## src/rtl/ledmx_pkg.sv

```systemverilog
// ledmx_pkg: shared definitions for the LED matrix renderer.
//   - GRB colour constants (G in [23:16], R in [15:8], B in [7:0])
//   - brightness shift encoding and page-control state encoding
//   - clog2 helper for derived widths, dim_grb helper for the output path
package ledmx_pkg;

    localparam logic [23:0] GRB_OFF   = 24'h000000;
    localparam logic [23:0] GRB_GREEN = 24'hFF0000;
    localparam logic [23:0] GRB_RED   = 24'h00FF00;
    localparam logic [23:0] GRB_BLUE  = 24'h0000FF;
    localparam logic [23:0] GRB_WHITE = 24'hFFFFFF;

    // Right-shift applied to every channel.
    typedef enum logic [1:0] {
        BRIGHT_FULL    = 2'd0,
        BRIGHT_HALF    = 2'd1,
        BRIGHT_QUARTER = 2'd2,
        BRIGHT_EIGHTH  = 2'd3
    } bright_e;

    typedef enum logic {
        PG_MANUAL = 1'b0,
        PG_ROTATE = 1'b1
    } page_state_e;

    // Ceiling log2; returns 0 for values <= 1.
    function automatic int clog2(input int value);
        int v;
        int r;
        v = value - 32'sd1;
        r = 32'sd0;
        while (v > 32'sd0) begin
            r = r + 32'sd1;
            v = v >>> 1;
        end
        return r;
    endfunction

    // Shift each 8-bit channel independently so no bits leak between channels.
    function automatic logic [23:0] dim_grb(input logic [23:0] c, input logic [1:0] sh);
        return {c[23:16] >> sh, c[15:8] >> sh, c[7:0] >> sh};
    endfunction

endpackage

```

## src/rtl/led_matrix_renderer_page_rotator.sv

```systemverilog
// page_rotator: selects the displayed frame-buffer page.
//   MANUAL : cur_page follows min(page_sel, last_page, NUM_PAGES-1), counter held 0.
//   ROTATE : page advances every DWELL_CYCLES clocks, wrapping to 0 after last_page.
// Ports:
//   i_clk, i_rst     clock, asynchronous active-high reset
//   i_auto_rot       1 = timed rotation, 0 = manual page
//   i_last_page      highest page in the rotation
//   i_page_sel       manual page request
//   o_cur_page       displayed page (registered)
//   o_page_wrap      one-cycle pulse when rotation wraps to page 0 (registered)
module page_rotator
    import ledmx_pkg::*;
#(
    parameter int NUM_PAGES    = 4,
    parameter int DWELL_CYCLES = 30000000,
    parameter int PAGE_W       = 2
)(
    input  logic              i_clk,
    input  logic              i_rst,
    input  logic              i_auto_rot,
    input  logic [PAGE_W-1:0] i_last_page,
    input  logic [PAGE_W-1:0] i_page_sel,
    output logic [PAGE_W-1:0] o_cur_page,
    output logic              o_page_wrap
);

    localparam int CNT_W = (clog2(DWELL_CYCLES) > 1) ? clog2(DWELL_CYCLES) : 1;
    localparam logic [CNT_W-1:0]  CNT_LAST = CNT_W'(DWELL_CYCLES - 1);
    localparam logic [PAGE_W-1:0] PAGE_MAX = PAGE_W'(NUM_PAGES - 1);

    page_state_e       r_state;
    page_state_e       w_state_nxt;
    logic [CNT_W-1:0]  r_cnt;
    logic [CNT_W-1:0]  w_cnt_nxt;
    logic [PAGE_W-1:0] r_page;
    logic [PAGE_W-1:0] w_page_nxt;
    logic              r_wrap;
    logic              w_wrap_nxt;
    logic [PAGE_W-1:0] w_lim;
    logic [PAGE_W-1:0] w_manual_page;

    assign w_lim         = (i_last_page < PAGE_MAX) ? i_last_page : PAGE_MAX;
    assign w_manual_page = (i_page_sel < w_lim) ? i_page_sel : w_lim;

    // Next-state and next-output logic for the page controller.
    always_comb begin
        w_state_nxt = r_state;
        w_cnt_nxt   = r_cnt;
        w_page_nxt  = r_page;
        w_wrap_nxt  = 1'b0;
        case (r_state)
            PG_MANUAL: begin
                if (i_auto_rot) begin
                    // Arming edge: keep the current page, dwell starts from 0.
                    w_state_nxt = PG_ROTATE;
                    w_cnt_nxt   = {CNT_W{1'b0}};
                end else begin
                    w_page_nxt  = w_manual_page;
                    w_cnt_nxt   = {CNT_W{1'b0}};
                end
            end
            PG_ROTATE: begin
                if (!i_auto_rot) begin
                    w_state_nxt = PG_MANUAL;
                    w_page_nxt  = w_manual_page;
                    w_cnt_nxt   = {CNT_W{1'b0}};
                end else if (r_cnt == CNT_LAST) begin
                    w_cnt_nxt = {CNT_W{1'b0}};
                    // Also wraps if last_page was lowered below the current page,
                    // and never steps past the last physical page.
                    if ((r_page >= i_last_page) || (r_page >= PAGE_MAX)) begin
                        w_page_nxt = {PAGE_W{1'b0}};
                        w_wrap_nxt = 1'b1;
                    end else begin
                        w_page_nxt = r_page + PAGE_W'(1'b1);
                    end
                end else begin
                    w_cnt_nxt = r_cnt + CNT_W'(1'b1);
                end
            end
            default: begin
                w_state_nxt = PG_MANUAL;
                w_cnt_nxt   = {CNT_W{1'b0}};
                w_page_nxt  = {PAGE_W{1'b0}};
            end
        endcase
    end

    // State, dwell counter, page and wrap-pulse registers.
    always_ff @(posedge i_clk or posedge i_rst) begin
        if (i_rst) begin
            r_state <= PG_MANUAL;
            r_cnt   <= {CNT_W{1'b0}};
            r_page  <= {PAGE_W{1'b0}};
            r_wrap  <= 1'b0;
        end else begin
            r_state <= w_state_nxt;
            r_cnt   <= w_cnt_nxt;
            r_page  <= w_page_nxt;
            r_wrap  <= w_wrap_nxt;
        end
    end

    assign o_cur_page  = r_page;
    assign o_page_wrap = r_wrap;

endmodule

```

## src/rtl/led_matrix_renderer.sv

```systemverilog
// led_matrix_renderer: multi-page palette frame buffer feeding the WS2812 driver.
// Ports:
//   i_clk, i_rst                 clock, asynchronous active-high reset
//   i_fb_we/page/addr/data       frame-buffer write (addr = y*COLS+x)
//   i_pal_we/sel/color           palette write (entry 0 is fixed OFF)
//   i_bright                     per-channel right shift on output
//   i_auto_rot/last_page/page_sel page control (see page_rotator)
//   i_pixel                      pixel index requested by the driver
//   o_color                      GRB colour of i_pixel, one clock later
//   o_cur_page, o_page_wrap      displayed page, rotation wrap pulse
module led_matrix_renderer
    import ledmx_pkg::*;
#(
    parameter int COLS         = 8,
    parameter int ROWS         = 8,
    parameter int NUM_PAGES    = 4,
    parameter int PAL_W        = 2,
    parameter int DWELL_CYCLES = 30000000,
    localparam int NPIX   = COLS * ROWS,
    localparam int IDX_W  = clog2(NPIX),
    localparam int PAGE_W = (clog2(NUM_PAGES) > 1) ? clog2(NUM_PAGES) : 1
)(
    input  logic              i_clk,
    input  logic              i_rst,
    input  logic              i_fb_we,
    input  logic [PAGE_W-1:0] i_fb_page,
    input  logic [IDX_W-1:0]  i_fb_addr,
    input  logic [PAL_W-1:0]  i_fb_data,
    input  logic              i_pal_we,
    input  logic [PAL_W-1:0]  i_pal_sel,
    input  logic [23:0]       i_pal_color,
    input  logic [1:0]        i_bright,
    input  logic              i_auto_rot,
    input  logic [PAGE_W-1:0] i_last_page,
    input  logic [PAGE_W-1:0] i_page_sel,
    input  logic [IDX_W-1:0]  i_pixel,
    output logic [23:0]       o_color,
    output logic [PAGE_W-1:0] o_cur_page,
    output logic              o_page_wrap
);

    localparam int NPAL = 2 ** PAL_W;

    logic [PAL_W-1:0]  r_mem [NUM_PAGES][NPIX];
    logic [23:0]       r_pal [NPAL];
    logic [23:0]       r_color;
    logic [PAGE_W-1:0] w_cur_page;
    logic              w_fb_ok;
    logic              w_pal_ok;
    logic              w_pix_ok;
    logic [PAL_W-1:0]  w_idx;
    logic [23:0]       w_color;

    page_rotator #(
        .NUM_PAGES    (NUM_PAGES),
        .DWELL_CYCLES (DWELL_CYCLES),
        .PAGE_W       (PAGE_W)
    ) u_page_rotator (
        .i_clk       (i_clk),
        .i_rst       (i_rst),
        .i_auto_rot  (i_auto_rot),
        .i_last_page (i_last_page),
        .i_page_sel  (i_page_sel),
        .o_cur_page  (w_cur_page),
        .o_page_wrap (o_page_wrap)
    );

    // Out-of-range writes are dropped rather than aliased onto valid entries.
    assign w_fb_ok  = i_fb_we && (int'(i_fb_page) < NUM_PAGES) && (int'(i_fb_addr) < NPIX);
    assign w_pal_ok = i_pal_we && (i_pal_sel != {PAL_W{1'b0}});
    assign w_pix_ok = (int'(i_pixel) < NPIX);

    // Frame-buffer storage; a same-cycle read sees the pre-write contents.
    always_ff @(posedge i_clk or posedge i_rst) begin
        if (i_rst) begin
            for (int p = 0; p < NUM_PAGES; p++) begin
                for (int a = 0; a < NPIX; a++) begin
                    r_mem[p][a] <= {PAL_W{1'b0}};
                end
            end
        end else if (w_fb_ok) begin
            r_mem[i_fb_page][i_fb_addr] <= i_fb_data;
        end
    end

    // Palette storage; entry 0 is never written so it stays OFF.
    always_ff @(posedge i_clk or posedge i_rst) begin
        if (i_rst) begin
            for (int e = 0; e < NPAL; e++) begin
                r_pal[e] <= GRB_OFF;
            end
        end else if (w_pal_ok) begin
            r_pal[i_pal_sel] <= i_pal_color;
        end
    end

    // Pixel lookup through the palette and brightness shift.
    always_comb begin
        w_idx   = {PAL_W{1'b0}};
        w_color = GRB_OFF;
        if (w_pix_ok) begin
            w_idx   = r_mem[w_cur_page][i_pixel];
            w_color = dim_grb(r_pal[w_idx], i_bright);
        end else begin
            w_idx   = {PAL_W{1'b0}};
            w_color = GRB_OFF;
        end
    end

    // Output colour register (one clock read latency).
    always_ff @(posedge i_clk or posedge i_rst) begin
        if (i_rst) begin
            r_color <= GRB_OFF;
        end else begin
            r_color <= w_color;
        end
    end

    assign o_color    = r_color;
    assign o_cur_page = w_cur_page;

endmodule

```

## config.mk

```make
export PLATFORM = asap7
export DESIGN_NAME = led_matrix_renderer
export DESIGN_NICKNAME = d
export VERILOG_FILES = /design/src/rtl/ledmx_pkg.sv /design/src/rtl/led_matrix_renderer_page_rotator.sv /design/src/rtl/led_matrix_renderer.sv
export SDC_FILE = /design/constraint.sdc
export NUM_CORES = 1
export LEC_CHECK = 0
export BUFFER_PORTS_ARGS = -buffer_cell BUFx3_ASAP7_75t_R
export CORE_ASPECT_RATIO = 0.75
export CORE_UTILIZATION = 55
export CORNER = TC
export DETAILED_ROUTE_END_ITERATION = 16
export PLACE_DENSITY_LB_ADDON = 0.3
export SLEW_MARGIN = 20
export SYNTH_ARGS = -nofsm -noshare
export SYNTH_HDL_FRONTEND = slang
export SYNTH_SLANG_ARGS = --single-unit
```

## constraint.sdc

```tcl
# times in ps, capacitances in fF
create_clock -name i_clk -period 1910 [get_ports i_clk]
set_input_delay 286.5 -clock i_clk [delete_from_list [all_inputs] [get_ports i_clk]]
set_output_delay 286.5 -clock i_clk [all_outputs]
set_load 0.5 [all_outputs]
```

## asap7_excerpts/config.mk

```make
# Excerpt of asap7/config.mk
# A value set with ?= is a default, which the design's own settings replace.
export DONT_USE_CELLS          = *x1p*_ASAP7* *xp*_ASAP7*
export DONT_USE_CELLS          += SDF* ICG*
export IO_PLACER_H             ?= M4
export IO_PLACER_V             ?= M5
export MIN_ROUTING_LAYER       ?= M2
export MIN_CLK_ROUTING_LAYER   ?= M4
export MAX_ROUTING_LAYER       ?= M7
```

## asap7_excerpts/tech.lef

```lef
# Excerpt of asap7/lef/asap7_tech_1x_201209.lef
LAYER M2
  TYPE ROUTING ;
  DIRECTION HORIZONTAL ;
  WIDTH 0.018 ;
  PITCH 0.045 0.036 ;
END M2
LAYER M3
  TYPE ROUTING ;
  DIRECTION VERTICAL ;
  PITCH 0.036 ;
  WIDTH 0.018 ;
END M3
LAYER M4
  TYPE ROUTING ;
  DIRECTION HORIZONTAL ;
  PITCH 0.048 ;
  WIDTH 0.024 ;
END M4
LAYER M5
  TYPE ROUTING ;
  DIRECTION VERTICAL ;
  PITCH 0.048 ;
  WIDTH 0.024 ;
END M5
LAYER M6
  TYPE ROUTING ;
  DIRECTION HORIZONTAL ;
  PITCH 0.064 ;
  WIDTH 0.032 ;
END M6
LAYER M7
  TYPE ROUTING ;
  DIRECTION VERTICAL ;
  PITCH 0.064 ;
  WIDTH 0.032 ;
  TYPE ROUTING ;
  DIRECTION VERTICAL ;
END M7
# Excerpt of asap7/lef/asap7sc7p5t_28_R_1x_220121a.lef
SITE asap7sc7p5t
  CLASS CORE ;
  SIZE 0.054 BY 0.270 ;
END asap7sc7p5t
```

## asap7_excerpts/setRC.tcl

```tcl
# Excerpt of asap7/setRC.tcl
# kohm/um and fF/um, for estimates until the routed wires are extracted.
set_layer_rc -layer M2 -resistance 4.62311E-02 -capacitance 1.84542E-01
set_layer_rc -layer M3 -resistance 3.63251E-02 -capacitance 1.53955E-01
set_layer_rc -layer M4 -resistance 2.03083E-02 -capacitance 1.89434E-01
set_layer_rc -layer M5 -resistance 1.93005E-02 -capacitance 1.71593E-01
set_layer_rc -layer M6 -resistance 1.18619E-02 -capacitance 1.76146E-01
set_layer_rc -layer M7 -resistance 1.25311E-02 -capacitance 1.47030E-01
set_wire_rc -signal -resistance 3.23151E-02 -capacitance 1.73323E-01
set_wire_rc -clock -resistance 5.13971E-02 -capacitance 1.44549E-01
```

## asap7_excerpts/cells.lib

```liberty
/* An excerpt, not the whole library; the values are those that the flow read. Cells: for some kinds
   of gate, the type with the most total area after synthesis (run 1). It also covers part of the
   worst setup path after synthesis (run 1). Some of that path's arcs have their delay table, with
   only the index points near the path's slews and loads. Where several tables fit an arc's edges,
   the slowest sets its delay; tables that set no delay on this path are left out. All files have
   the units and conditions of the first. Other cells, attributes and tables are omitted. */
/* asap7/lib/NLDM/asap7sc7p5t_AO_RVT_TT_nldm_211120.lib.gz */
library (asap7sc7p5t_AO_RVT_TT_nldm_211120) {
  delay_model : table_lookup;
  capacitive_load_unit (1,ff);
  leakage_power_unit : "1pW";
  time_unit : "1ps";
  voltage_unit : "1V";
  nom_temperature : 25;
  nom_voltage : 0.7;
  operating_conditions (PVT_0P7V_25C) {
    process : 1;
    temperature : 25;
    voltage : 0.7;
  }
  lu_table_template (delay_template_7x7_x1) {
    variable_1 : input_net_transition;
    variable_2 : total_output_net_capacitance;
  }
  cell (AOI211x1_ASAP7_75t_R) {
    area : 0.17496;
    pin (Y) {
      direction : output;
      function : "(!A1 * !B * !C) + (!A2 * !B * !C)";
      timing () {
        related_pin : "A1";
        timing_sense : negative_unate;
        timing_type : combinational;
        cell_fall (delay_template_7x7_x1) {
          index_1 ("10, 20, 40");
          index_2 ("0.72, 1.44");
          values ( \
            "15.4873, 19.7768", \
            "17.8272, 22.1262", \
            "21.9207, 26.6168" \
          );
        }
      }
    }
    pin (A1) {
      direction : input;
      capacitance : 0.821352;
    }
    pin (A2) {
      direction : input;
      capacitance : 0.905058;
    }
    pin (B) {
      direction : input;
      capacitance : 0.880672;
    }
    pin (C) {
      direction : input;
      capacitance : 0.96419;
    }
  }
}
/* asap7/lib/NLDM/asap7sc7p5t_INVBUF_RVT_TT_nldm_220122.lib.gz */
library (asap7sc7p5t_INVBUF_RVT_TT_nldm_211120) {
  lu_table_template (delay_template_7x7_x1) {
    variable_1 : input_net_transition;
    variable_2 : total_output_net_capacitance;
  }
  cell (BUFx2_ASAP7_75t_R) {
    area : 0.0729;
    leakage_power () {
      value : 136.426;
    }
    pin (Y) {
      direction : output;
      function : "A";
      timing () {
        related_pin : "A";
        timing_sense : positive_unate;
        timing_type : combinational;
        cell_rise (delay_template_7x7_x1) {
          index_1 ("10, 20, 40");
          index_2 ("2.88, 5.76, 11.52");
          values ( \
            "22.2233, 28.3809, 39.8884", \
            "25.515, 31.5351, 43.0399", \
            "31.04, 37.1229, 48.6769" \
          );
        }
      }
    }
    pin (A) {
      direction : input;
      capacitance : 0.534279;
    }
  }
  cell (INVx1_ASAP7_75t_R) {
    area : 0.04374;
    pin (Y) {
      direction : output;
      function : "!A";
      timing () {
        related_pin : "A";
        timing_sense : negative_unate;
        timing_type : combinational;
        cell_rise (delay_template_7x7_x1) {
          index_1 ("5, 10");
          index_2 ("2.88, 5.76, 11.52");
          values ( \
            "15.5755, 26.9756, 49.6911", \
            "17.3129, 28.738, 51.4415" \
          );
        }
      }
    }
    pin (A) {
      direction : input;
      capacitance : 0.619928;
    }
  }
}
/* asap7/lib/NLDM/asap7sc7p5t_OA_RVT_TT_nldm_211120.lib.gz */
library (asap7sc7p5t_OA_RVT_TT_nldm_211120) {
  lu_table_template (delay_template_7x7_x1) {
    variable_1 : input_net_transition;
    variable_2 : total_output_net_capacitance;
  }
  cell (OA21x2_ASAP7_75t_R) {
    area : 0.10206;
    leakage_power () {
      value : 177.822;
    }
    pin (Y) {
      direction : output;
      function : "(A1 * B) + (A2 * B)";
    }
    pin (A1) {
      direction : input;
      capacitance : 0.554684;
    }
    pin (A2) {
      direction : input;
      capacitance : 0.584891;
    }
    pin (B) {
      direction : input;
      capacitance : 0.572654;
    }
  }
  cell (OA22x2_ASAP7_75t_R) {
    area : 0.1458;
    pin (Y) {
      direction : output;
      function : "(A1 * B1) + (A1 * B2) + (A2 * B1) + (A2 * B2)";
      timing () {
        related_pin : "A2";
        timing_sense : positive_unate;
        timing_type : combinational;
        when : "(!A1 * B1 * !B2)";
        cell_fall (delay_template_7x7_x1) {
          index_1 ("20, 40");
          index_2 ("1.44, 2.88, 5.76");
          values ( \
            "29.2246, 32.8617, 38.8268", \
            "35.2865, 38.9558, 44.9234" \
          );
        }
      }
    }
    pin (A1) {
      direction : input;
      capacitance : 0.547235;
    }
    pin (A2) {
      direction : input;
      capacitance : 0.585863;
    }
    pin (B1) {
      direction : input;
      capacitance : 0.500152;
    }
    pin (B2) {
      direction : input;
      capacitance : 0.554659;
    }
  }
}
/* asap7/lib/NLDM/asap7sc7p5t_SEQ_RVT_TT_nldm_220123.lib */
library (asap7sc7p5t_SEQ_RVT_TT_nldm_220123) {
  cell (DFFASRHQNx1_ASAP7_75t_R) {
    area : 0.37908;
    leakage_power () {
      value : 288.555;
    }
    pin (QN) {
      direction : output;
      function : "IQN";
    }
    pin (CLK) {
      direction : input;
      capacitance : 0.462899;
    }
    pin (D) {
      direction : input;
      capacitance : 0.561679;
    }
    pin (RESETN) {
      direction : input;
      capacitance : 0.73979;
    }
    pin (SETN) {
      direction : input;
      capacitance : 1.07945;
    }
    ff (IQN,IQNN) {
      clear : "!SETN";
      clocked_on : "CLK";
      next_state : "!D";
      preset : "!RESETN";
    }
  }
}
/* asap7/lib/NLDM/asap7sc7p5t_SIMPLE_RVT_TT_nldm_211120.lib.gz */
library (asap7sc7p5t_SIMPLE_RVT_TT_nldm_211120) {
  lu_table_template (delay_template_7x7_x1) {
    variable_1 : input_net_transition;
    variable_2 : total_output_net_capacitance;
  }
  cell (AND3x1_ASAP7_75t_R) {
    area : 0.08748;
    pin (Y) {
      direction : output;
      function : "(A * B * C)";
      timing () {
        related_pin : "C";
        timing_sense : positive_unate;
        timing_type : combinational;
        cell_fall (delay_template_7x7_x1) {
          index_1 ("10, 20, 40");
          index_2 ("0.72, 1.44");
          values ( \
            "17.0598, 19.7513", \
            "20.4921, 23.1757", \
            "25.9776, 28.7748" \
          );
        }
      }
    }
    pin (A) {
      direction : input;
      capacitance : 0.589755;
    }
    pin (B) {
      direction : input;
      capacitance : 0.553015;
    }
    pin (C) {
      direction : input;
      capacitance : 0.55229;
    }
  }
  cell (NAND2x1_ASAP7_75t_R) {
    area : 0.08748;
    leakage_power () {
      value : 91.2355;
    }
    pin (Y) {
      direction : output;
      function : "(!A) + (!B)";
    }
    pin (A) {
      direction : input;
      capacitance : 0.990183;
    }
    pin (B) {
      direction : input;
      capacitance : 0.990331;
    }
  }
  cell (OR3x1_ASAP7_75t_R) {
    area : 0.08748;
    leakage_power () {
      value : 98.7865;
    }
    pin (Y) {
      direction : output;
      function : "(A) + (B) + (C)";
    }
    pin (A) {
      direction : input;
      capacitance : 0.591509;
    }
    pin (B) {
      direction : input;
      capacitance : 0.553062;
    }
    pin (C) {
      direction : input;
      capacitance : 0.553348;
    }
  }
}
```

== Word-level counts from Yosys, hierarchy flattened ==
Cells that the tools add are included.
Storage, ports and cells
  input bits: 53
  word-level logic and storage cells: 332
  register bits after elaboration: 661
  output and inout bits: 27
Cells by class
  bitwise logic cells: 7
  shift operators: 3
  equality and inequality tests: 3
  reductions and logical operators: 7
  mux-type cells: 32
  add/sub/neg operators: 2
  magnitude comparators: 13
Operators by type and width (number)
  $bwmux 512: 1
  $mux 128: 3
  $bmux 128 s2: 1
  $demux 128 s2: 1
  $bwmux 96: 1
  $mux 24: 3
  $mux 25: 2
  $pmux 25 s2: 1
  $bmux 24 s2: 1
  $demux 24 s2: 1
  $add 25x1->25 const B: 1
  $eq 25x25->1 const B: 1
  $shr 8x2->8: 3
  $mux 2: 9
  $ge 7x7->1 const B: 2
  $not 6->7: 2
  $bmux 2 s6: 1
  $demux 2 s6: 1
  $ge 3x3->1 const B: 4
  $not 2->3: 4
  $lt 7x1->1 const B: 1
  $lt 3x1->1 const B: 2
  $mux 1: 5
  $logic_and 1x1->1: 4
  12 further kinds: 12

== Depth between registers and ports, before layout ==
Gate-level depths: netlist (run 1).
  depth after elaboration: 12
  mapped depth: 16
  mapped depth without buffers: 10

== By module ==
A second synthesis (run 1) with hierarchy kept.
Second synthesis, totals
  cell total of the unflattened synthesis: 3870
  area, all modules: 537.288 um^2
By module, submodules not included
  led_matrix_renderer: sequential area each 230.481 um^2, instances 1, area each 514.761 um^2, cells an instance 3718
  page_rotator: sequential area each 10.993 um^2, instances 1, area each 22.526 um^2, cells an instance 152

== Least setup slack after synthesis (run 1) ==
OpenSTA, ideal clock, no wires.
  path kind: input to register
  start: input i_pixel[0]
  end: register r_color[19], in the netlist o_color[19]
  data arrival time: 691.5 ps
  cell stages on the path: 13
  setup time: 8.5 ps
  setup slack: 1210.0 ps
  data required time: 1901.5 ps
  path buffers: 3
  cells stage by stage: INVx1 AND2x2 BUFx2 BUFx2 AOI211x1 AO221x1 AND3x1 OR5x1 OA211x2 BUFx3 AO32x1 OA22x2 OA211x2
On the way
  cells in the longest elaborated chain, start to end: 9
Ends and longest elaborated chain
  start: declaration: RTL line led_matrix_renderer.sv:36  | input logic [IDX_W-1:0] i_pixel,
  $not 6->7 (not written as such): RTL line led_matrix_renderer.sv:102  | w_idx = r_mem[w_cur_page][i_pixel];
  $bmux 2 s6: RTL line led_matrix_renderer.sv:102
  $mux 2 (not written as such) (2 in a row): RTL line led_matrix_renderer.sv:102
  $not 2->3 (not written as such): RTL line led_matrix_renderer.sv:103  | w_color = dim_grb(r_pal[w_idx], i_bright);
  $bmux 24 s2: RTL line led_matrix_renderer.sv:103
  $mux 24 (not written as such) (2 in a row): RTL line led_matrix_renderer.sv:103
  $shr 8x2->8: RTL line ledmx_pkg.sv:41  | return {c[23:16] >> sh, c[15:8] >> sh, c[7:0] >> sh};
  via w_color[19]: RTL line led_matrix_renderer.sv:52  | logic [23:0] w_color;
  end signal: assignment: RTL line led_matrix_renderer.sv:115  | r_color <= w_color;
  end: declaration: RTL line led_matrix_renderer.sv:46  | logic [23:0] r_color;
The timed path passes the listed nets, and every way through them passes these cells. The select of a mux whose other input is x is not followed.
A chain may end at the register's enable or synchronous reset.

== Final worst setup path (run 1) ==
  start: register u_page_rotator.r_page[0], in the netlist u_page_rotator.o_cur_page[0]
  end: register r_color[4], in the netlist o_color[4]
On the way
  cells in the longest elaborated chain, start to end: 12
Ends and longest elaborated chain
  start: declaration: RTL line led_matrix_renderer_page_rotator.sv:35  | logic [PAGE_W-1:0] r_page;
  start signal: assignment: RTL line led_matrix_renderer_page_rotator.sv:94  | r_page <= {PAGE_W{1'b0}};
  start signal: assignment: RTL line led_matrix_renderer_page_rotator.sv:99  | r_page <= w_page_nxt;
  $not 2->3 (not written as such): RTL line led_matrix_renderer.sv:102
  $bmux 128 s2: RTL line led_matrix_renderer.sv:102
  $mux 128 (not written as such) (2 in a row): RTL line led_matrix_renderer.sv:102
  $bmux 2 s6: RTL line led_matrix_renderer.sv:102
  $mux 2 (not written as such) (2 in a row): RTL line led_matrix_renderer.sv:102
  $not 2->3 (not written as such): RTL line led_matrix_renderer.sv:103
  $bmux 24 s2: RTL line led_matrix_renderer.sv:103
  $mux 24 (not written as such) (2 in a row): RTL line led_matrix_renderer.sv:103
  $shr 8x2->8: RTL line ledmx_pkg.sv:41
  via w_color[4]: RTL line led_matrix_renderer.sv:52
The timed path passes the listed nets, and every way through them passes these cells. The select of a mux whose other input is x is not followed.

== Cells and area after synthesis (run 1), for the excerpt's cell types ==
Instances and area
  DFFASRHQNx1: number 637, area 241.474 um^2
  OA21x2: number 623, area 63.583 um^2
  NAND2x1: number 503, area 44.002 um^2
  OR3x1: number 324, area 28.344 um^2
  BUFx2: number 297, area 21.651 um^2
  INVx1: number 483, area 21.126 um^2
  AND3x1: number 195, area 17.059 um^2
  AOI211x1: number 33, area 5.774 um^2
  OA22x2: number 6, area 0.875 um^2
  types not in the excerpt (28): number 802, area 88.107 um^2
  total: number 3903, area 531.995 um^2

== Slew, load and delay along the worst setup path after synthesis (run 1) ==
OpenSTA, ideal clock, no wires.
Launch
  path kind: input to register
  arrival at the input port: 286.5 ps
Arc by arc
  INVx1: timing arc A->Y, edge in and out fall->rise, input transition 0.0 ps, output load 4.95 fF, cell delay 22.0 ps
  AND2x2: timing arc B->Y, edge in and out rise->rise, input transition 45.3 ps, output load 3.16 fF, cell delay 34.4 ps
  BUFx2: timing arc A->Y, edge in and out rise->rise, input transition 19.9 ps, output load 4.90 fF, cell delay 29.7 ps
  BUFx2: timing arc A->Y, edge in and out rise->rise, input transition 25.3 ps, output load 6.45 fF, cell delay 34.4 ps
  AOI211x1: timing arc A1->Y, edge in and out rise->fall, input transition 32.0 ps, output load 0.44 fF, cell delay 18.5 ps
  AO221x1: timing arc A2->Y, edge in and out fall->fall, input transition 20.7 ps, output load 0.54 fF, cell delay 32.2 ps
  AND3x1: timing arc C->Y, edge in and out fall->fall, input transition 11.1 ps, output load 0.47 fF, cell delay 16.5 ps
  OR5x1: timing arc B->Y, edge in and out fall->fall, input transition 6.8 ps, output load 1.34 fF, cell delay 44.6 ps
  OA211x2: timing arc B->Y, edge in and out fall->fall, input transition 20.9 ps, output load 2.94 fF, cell delay 44.6 ps
  BUFx3: timing arc A->Y, edge in and out fall->fall, input transition 20.7 ps, output load 4.95 fF, cell delay 27.1 ps
  AO32x1: timing arc B1->Y, edge in and out fall->fall, input transition 15.8 ps, output load 2.28 fF, cell delay 38.0 ps
  OA22x2: timing arc A2->Y, edge in and out fall->fall, input transition 21.9 ps, output load 0.40 fF, cell delay 27.2 ps
  OA211x2: timing arc C->Y, edge in and out fall->fall, input transition 8.9 ps, output load 0.56 fF, cell delay 35.8 ps
At the end point
  data arrival time: 691.5 ps
  data required time: 1901.5 ps
  setup slack: 1210.0 ps

==> metrics.txt, run 1 <==
final wirelength 12600 um; M4 usage 3.27%; grt M3 use 25.6%; Worst-Margin Slew 288 ps; final setup fails 0; Sw Ratio 32.4%; core footprint 958 um2; Hold Path Stages 2; crit path time final 955 ps; Final Core Density 59.6%; Worst setup EP type register; Worst Hold Launch r_mem[310]; busiest layer in global routing M2; synth top area cells DFFASRHQNx1 (45%), OA21x2 (12%), NAND2x1 (8.3%); Worst Path Max Fanout 91; Critical Path AT 1028 ps; VDD IR max 0.000863 V; vias per inst 8.36; Req. time, crit path 1983 ps; reg2reg setup slack 955 ps; area leader, netlist DFFASRHQNx1; Yosys top cell area share 45.4%; CTS sink cnt 637; Worst setup SP type register; Reg power frac 42.1%; Worst Hold Class reg2reg; ANT cells 0; Final Hold Vio Count 0; die height 28.9 um; port bufs 79; routed vias 38919; number of DRC markers in iteration 0 1246; status complete, no violations; Reg2Reg Capture Point o_color[4]; Worst-Skew Late Latency 101 ps; PwrDens 1490 nW/um2; Setup Skew 11.9 ps; clk buf depth 3; Cell Area, Synth 532 um2; clk slew on worst S/H paths 17 ps; fin nets 4438; setup TNS 0 ps; die footprint 1100 um2; CTS buffer count 35; Root Buffer BUFx8; first-pass GRT wire length 19000 um; initial cell density of the core 55.5%; max cap viols 0; FF-to-FF path depth 14; Cell variety after synth 37; leakage 418 nW; hold slack final 69.1 ps; GRT Residual Overflow 0; fmax 1050 MHz; Min-Delay Endpoint r_mem[310]; synthesized area per cell 0.136 um2; Post-CTS Hold Fix Bufs 0; P_int 0.575 mW; Layout area overhead 7.41%; Die Wd 37.9 um; HPWL Detailed 7570 um; CTS tree built; Final Power 0.851 mW; M2 Use GR 36.2%; post-synthesis sequential area ratio 45.4%; setup bufs post-CTS 0; cts repair resizes 0; switching power 0.275 mW; Slew headroom 10.1%; Max Slew Vio Count 0; Post-Synthesis Cells 3903; RSZ-0062 raised after global routing false; vias in the first global route 33345; routed len/inst 2.70 um; gr usage total 13.5%; Placer Congestion 0.582; Clock Power Share 34.1%; critical path class reg2reg; Gate power share 23.8%; Pre-Repair DR Iteration Count 5; FF+latch count, synth 637; row count 99; worst r2r src u_page_rotator.o_cur_page[0]; Antenna Nets Post-Route 0; Tcrit/Tclk final 50.0%; DRC Markers 0; YS warnings 1; pin count of the biggest net entering global routing 186; number of H-tree branching levels 2; I/O pin count 80; share of cells above drive strength 1 25.5%
-- cells in the mapped netlist (all sizes together) --
library cell  number
MAJ                2
TIEHI              1
OR5                2
AND5               2
XNOR2              1
OA221             14
AOI21              2
XOR2               4
OAI22              2
NAND3              4
OA21             623
OR2               59
OA211            171
AOI211            33
AND4              12
DFFASRHQN        637
AND3             195
OAI21             74
NAND2            503
AO221             65
AO32              11
AO33               1
OA33               5
AO21             107
OR3              324
BUF              330
OR4              101
AOI221             6
AOI22              6
AND2              35
OA22               6
INV              483
NOR2              82
-- flip-flops by register name (all words and copies together) (netlist names) --
name                        cells
u_page_rotator.o_cur_page       2
u_page_rotator.o_page_wrap      1
o_color                        24
r_mem                         512
r_pal                          72
u_page_rotator.r_state          1
u_page_rotator.r_cnt           25
-- critical path, cell delays in order, from the launching register on --
cell and delay [ps]:
DFFASRHQNx1 93, BUFx3 94, BUFx6f 70, BUFx3 104
OR2x2 50, OA211x2 28, AOI211x1 14, OA221x2 43
OR4x1 47, AND4x1 24, BUFx3 36, NOR2x1 112
OA21x2 51, AO221x1 29, AND4x1 30
-- cells in the final DEF, fill, tap and decap left out, types with 8 or more instances in the layout --
cell,count
AND2x2,35
AND3x1,195
AND4x1,12
AO21x1,107
AO221x1,65
AO32x1,11
AOI211x1,33
BUFx16f,34
BUFx2,8
BUFx3,117
BUFx6f,14
BUFx8,12
DFFASRHQNx1,637
INVx1,479
NAND2x1,503
NOR2x1,82
OA211x2,171
OA21x2,623
OA221x2,14
OAI21x1,74
OR2x2,59
OR3x1,324
OR4x1,101
TIEHIx1,637
-- per-stage QoR --
stage / std cells / instance area (um2) / setup slack (ps)
floorplan: 4539 / 560 / 738
global placement: 4588 / 554 / 966
detailed placement: 4590 / 555 / 959
CTS: 4652 / 569 / 996
global route: 4658 / 571 / 937
finish: 4658 / 571 / 955
-- cell families (layout without fill, tap and decap cells) --
kind of cell	count (synthesis)	in the layout	share of synthesized area [%]
compound gates	1126	1126	23.6
xor+xnor	5	5	0.151
fa+ha+maj	2	2	0.0493
buf+inv	813	684	8.70
flops	637	637	45.4
other cells	1	637	0.00822
simple gates	1319	1319	22.1
-- power by group through the flow --
stage / registers [mW] / logic [mW] / clock network (mW)
CTS: 0.358 / 0.198 / 0.289
global route: 0.360 / 0.212 / 0.301
floorplan: 0.366 / 0.173 / 0
finish: 0.358 / 0.202 / 0.290
detailed placement: 0.365 / 0.198 / 0
global placement: 0.365 / 0.196 / 0
-- layer usage --
layer,share of wire [%],vias to the layer above,wire length (um)
M7,0,-,0
M5,1.7,2,214
M1,-,13562,-
M6,0.0079,0,1
M3,46,3608,5800
M4,18,223,2230
M2,34,21524,4350
-- worst max-delay path by stage --
stage | from | end | slack, ps | cells after the start
after global routing | u_page_rotator.o_cur_page[0] | o_color[0] | 937 | 13
after detailed placement | i_pixel[0] | o_color[0] | 959 | 13
after global placement | i_pixel[0] | o_color[0] | 966 | 13
after floorplan | i_rst | o_color[0] | 738 | 1
after CTS | u_page_rotator.o_cur_page[0] | o_color[0] | 996 | 13
final | u_page_rotator.o_cur_page[0] | o_color[4] | 955 | 14
-- cell type report --
class	instances	area [um2]
repair buffers	139	15.1
tie cells	637	27.9
multi-input cells	2452	244
well taps	248	7.23
fillers	5002	387
flip-flops and latches	637	241
clock buffers	56	13.8
clock inverters	6	0.554
inverters	483	21.3
Power figures use the tool's default switching activity.
==> inputs of run 2 (changes only) <==
- ABC_AREA: default -> 1
- clock period: 1910 -> 990 ps (I/O delays scaled with it)
==> run 2 against run 1 <==
Clock skew shrank 2.2 ps. Wire length down 4.5%. Critical path depth up 2. Sequential cell count is the same. Total power up 120%. Core utilization is 0.12 points lower. Largest power group unchanged. Clock-buffer cell count shrank 9. Cell area up 1.6%. First-iteration DRC count fell by 30%.
==> metrics.txt, run 2 <==
status complete, no violations; Slew headroom 12.3%; clk buf depth 3; CTS tree built; synthesized area per cell 0.139 um2; die height 29.1 um; Max Slew Vio Count 0; largest registers r_mem (512), r_pal (72), u_page_rotator.r_cnt (25); Die Wd 38.2 um; Pre-Repair DR Iteration Count 4; synth top area cells DFFASRHQNx1 (45%), NOR2x1 (15%), AO21x1 (11%); Final Hold Vio Count 0; Reg2Reg Capture Point o_color[18]; VDD IR max 0.00159 V; PwrDens 3260 nW/um2; routed len/inst 2.55 um; Cell Area, Synth 540 um2; FF-to-FF path depth 16; reg2reg setup slack 202 ps; fin nets 4491; core footprint 975 um2; multi-input logic area 267 um2; async set-or-reset flop fraction in the synthesized netlist 100%; leakage 385 nW; switching power 0.646 mW; Req. time, crit path 1076 ps; P_int 1.25 mW; final wirelength 12000 um; FF+latch count, synth 637; Most used DFF post-synth DFFASRHQNx1; most common cell after layout, fill and taps aside NOR2x1; fillcell total 5092; Yosys top cell area share 44.7%; share of cells above drive strength 1 9.37%; CTS sink cnt 637; Post-Synthesis Cells 3902; Worst Path Max Fanout 54; Layout area overhead 7.39%; port bufs 79; crit path time final 788 ps; Setup Skew 9.71 ps; final setup fails 0; cts repair resizes 0; Clock Power Share 29.5%; YS warnings 1; hold slack final 56.6 ps; Worst Hold Class in2reg; Reg power frac 43.2%; max cap viols 0; critical path class reg2reg; post-synthesis simple-gate area fraction 24.2%; Reg area 241 um2; RSZ-0062 raised after global routing false; most numerous cell in the Yosys netlist NOR2x1; I/O pin count 80; Placer Congestion 0.567; initial cell density of the core 55.4%; Cell variety after synth 31; Hold Path Stages 1; commonest cells after routing, fill and taps aside NOR2x1 (953), AO21x1 (657), DFFASRHQNx1 (637), TIEHIx1 (637), OAI21x1 (272); post-synthesis xor/xnor area fraction 0%; Tcrit/Tclk final 79.6%; GRT Residual Overflow 0; pin count of the biggest net entering global routing 157; CTS buffer count 35; Commonest cells post-synth NOR2x1 (953), AO21x1 (657), DFFASRHQNx1 (637); vias in the first global route 32423; clk slew on worst S/H paths 18 ps; Final Power 1.89 mW; first-pass GRT wire length 18400 um; DRC Markers 0; Final Cell Area 580 um2; max reg flops 512; Post-CTS Hold Fix Bufs 0; dpl cell area 565 um2; row count 100; ANT cells 0; routed vias 37139; setup bufs post-CTS 0; area leader, netlist DFFASRHQNx1; number of H-tree branching levels 2; vias per inst 7.88; worst r2r src u_page_rotator.o_cur_page[0]; CP endpoint o_color[18]; fmax 1270 MHz; Worst Hold Launch i_auto_rot; Root Buffer BUFx8; number of DRC markers in iteration 0 878; crit path from u_page_rotator.o_cur_page[0]; Gate power share 27.3%; Worst setup SP type register; post-synthesis sequential area ratio 44.7%; Worst-Margin Slew 281 ps; die footprint 1110 um2; register name with the most flops r_mem; setup TNS 0 ps; Critical Path AT 874 ps; Sw Ratio 34.1%; Worst-Skew Late Latency 99 ps; post-synthesis compound-gate area fraction 25.2%; HPWL Detailed 7400 um; Worst setup EP type register; gr usage total 12.7%; adder-cell area share of the yosys netlist 0%; Antenna Nets Post-Route 0; largest family of logic cells by synthesized area compound AO/OA/AOI/OAI gates
-- run 2: worst max-delay path, stage by stage, from the launching register on --
cell and delay (ps):
DFFASRHQNx1 118, INVx6 61, BUFx24 66, AO21x1 37
AO21x1 25, AOI21x1 18, NOR2x1 28, NOR2x1 22
OAI21x1 16, AOI21x1 25, OAI21x1 20, NAND2x2 83
INVx4 73, NAND2x1 42, AOI21x1 25, OAI21x1 20
NAND2x1 11
-- run 2: cell families after synthesis --
kind of cell           Yosys count
and+or+nand+nor               1454
AOI/OAI and AO/OA             1337
DFF                            637
buffers and inverters          473
other                            1
-- run 2: worst min path at each step --
stage / slack [ps] / end
after global routing: 49 / u_page_rotator.r_state
after global placement: 69 / r_mem[123]
final: 57 / u_page_rotator.r_state
after CTS: 48 / u_page_rotator.r_state
after detailed placement: 69 / u_page_rotator.r_cnt[12]
after floorplan: 63 / u_page_rotator.r_cnt[14]
-- run 2: area by class of cell --
class	instances	area share, %
tap	251	1.26
clock inverter	15	0.274
tie	637	4.80
inverter	213	1.69
timing repair buffer	123	2.15
clock buffer	47	2.21
multi-input combinational	2791	46.0
sequential	637	41.6
-- run 2: stage by stage --
stage | setup slack (ps) | utilization (%) | cells
after global placement | 179 | 57.9 | 4650
after detailed placement | 174 | 57.9 | 4650
after global routing | 180 | 59.5 | 4714
final | 202 | 59.5 | 4714
after CTS | 214 | 59.4 | 4712
after floorplan | 255 | - | 4538
-- run 2: routing by layer --
metal  global-route usage, %  routed length (um)  vias up  share of wire, %
M7                         0                   0        -                 0
M6                         0                   0        0                 0
M5                      1.48                 182        4               1.5
M4                      3.38                1790      152                15
M3                      23.9                5570     2810                46
M2                      34.3                4500    20950                37
M1                         -                   -    13223                 -
-- run 2: power groups by stage --
stage                     Clock (mW)  Combinational [mW]  Sequential, mW
after floorplan                    0               0.463           0.833
after global placement             0               0.506           0.834
after detailed placement           0               0.511           0.834
after CTS                      0.559               0.512           0.818
after global routing           0.580               0.542           0.821
final                          0.558               0.518           0.818
==> inputs of run 3 (changes only) <==
- clock period: 990 -> 786 ps (I/O delays scaled with it)
==> run 3 against run 2 <==
Critical endpoint unchanged. Clock power rose by 23%. Global-route usage rose by 0.18 points. Total power rose by 26%. Cell area rose by 0.80%. Combinational power rose by 28%. Critical path depth rose by 1.
==> metrics.txt, run 3 (same netlist as run 2, synthesis figures left out) <==
core footprint 975 um2; vias in the first global route 32299; fmax 1470 MHz; M2 wire length 4580 um; CTS buffer count 35; routed vias 37377; Worst-Margin Slew 268 ps; Final Cell Area 585 um2; Worst setup SP type register; dpl cell area 568 um2; final setup fails 0; Layout area overhead 8.25%; Tcrit/Tclk final 86.5%; grt M3 use 24.4%; pin count of the biggest net entering global routing 150; status complete, no violations; Worst Hold Class in2reg; CTS tree built; Max Slew Vio Count 0; Gate power share 27.8%; cts repair resizes 0; Die Wd 38.2 um; M4 usage 3.35%; routed len/inst 2.58 um; Slew headroom 16.3%; Worst setup EP type register; first-pass GRT wire length 18600 um; DRC Markers 0; largest registers r_mem (512), r_pal (72), u_page_rotator.r_cnt (25); I/O pin count 80; max cap viols 0; fin nets 4515; Req. time, crit path 875 ps; Sw Ratio 34.0%; setup TNS 0 ps; max reg flops 512; Final Core Density 60.0%; share of cells above drive strength 1 9.83%; RSZ-0062 raised after global routing false; Final Hold Vio Count 0; number of H-tree branching levels 2; busiest layer in global routing M2; M4 Wirelength 1800 um; GRT Residual Overflow 0; Root Buffer BUFx8; vias per inst 7.89; Placer Congestion 0.573; Post-CTS Hold Fix Bufs 0; final wirelength 12200 um; die footprint 1110 um2; CTS sink cnt 637; crit path time final 680 ps; Antenna Nets Post-Route 0; Clock Power Share 28.9%; switching power 0.809 mW; PwrDens 4070 nW/um2; P_int 1.57 mW; clk buf depth 3; Setup Skew 9.31 ps; initial cell density of the core 55.4%; setup bufs post-CTS 0; VDD IR max 0.00177 V; register name with the most flops r_mem; Worst Path Max Fanout 57; Worst-Skew Late Latency 98 ps; commonest cells after routing, fill and taps aside NOR2x1 (953), AO21x1 (657), DFFASRHQNx1 (637), TIEHIx1 (637), OAI21x1 (272); Pre-Repair DR Iteration Count 5; hold slack final 25.3 ps; row count 100; HPWL Detailed 7720 um; number of DRC markers in iteration 0 872; most common cell after layout, fill and taps aside NOR2x1; ANT cells 0; critical path class reg2reg; Reg power frac 43.3%; die height 29.1 um; Final Power 2.38 mW; port bufs 79; Critical Path AT 768 ps; leakage 392 nW; wire length on M3 5680 um; clk slew on worst S/H paths 16 ps; gr usage total 12.9%; M2 Use GR 34.8%
run 3: area by class of cell:
type	count	area, um2
fill	5065	390
tie	637	27.9
inverter	213	9.81
sequential	637	241
clock buffer	53	13.0
timing repair buffer	147	17.5
clock inverter	8	0.977
tap	251	7.32
multi-input combinational	2791	267
run 3: power groups by stage:
stage / Combinational [mW] / Sequential, mW / Clock [mW]
after floorplan: 0.583 / 1.05 / 0
after global placement: 0.645 / 1.05 / 0
after detailed placement: 0.651 / 1.05 / 0
after CTS: 0.651 / 1.03 / 0.688
after global routing: 0.693 / 1.03 / 0.716
final: 0.661 / 1.03 / 0.688
run 3: path summary, 6_finish.rpt:
path	depth (start not counted)	startpoint	slack [ps]	to
min	1	i_auto_rot	25	u_page_rotator.r_state
min in group asynchronous	2	i_rst	31	r_mem[123]
max	17	u_page_rotator.o_cur_page[1]	106	o_color[18]
max in group asynchronous	4	i_rst	574	r_mem[428]
min reg2reg	2	u_page_rotator.r_cnt[16]	69	u_page_rotator.r_cnt[16]
max reg2reg	17	u_page_rotator.o_cur_page[1]	106	o_color[18]
run 3: stage by stage:
stage / instances / setup slack (ps)
floorplan: 4538 / 82.0
global placement: 4668 / 118
detailed placement: 4668 / 115
CTS: 4729 / 146
global route: 4737 / 93.3
finish: 4737 / 106
run 3: per-layer routing:
| layer | vias up | part of all wire, % |
|---|---|---|
| M4 | 163 | 15 |
| M7 | - | 0 |
| M2 | 21057 | 37 |
| M3 | 2885 | 46 |
| M1 | 13270 | - |
| M5 | 2 | 1.4 |
| M6 | 0 | 0 |
run 3: critical path, stage by stage, from the launching register on:
cell	delay, ps
DFFASRHQNx1	77
BUFx10	44
BUFx6f	76
OAI21x1	20
OAI21x1	14
OAI21x1	25
INVx1	14
NAND2x1	13
NAND2x1	11
AOI21x1	14
OAI21x1	14
AOI21x1	76
BUFx3	70
NOR3x1	24
OAI21x1	23
AOI21x1	19
OAI21x1	24
NAND2x1	11
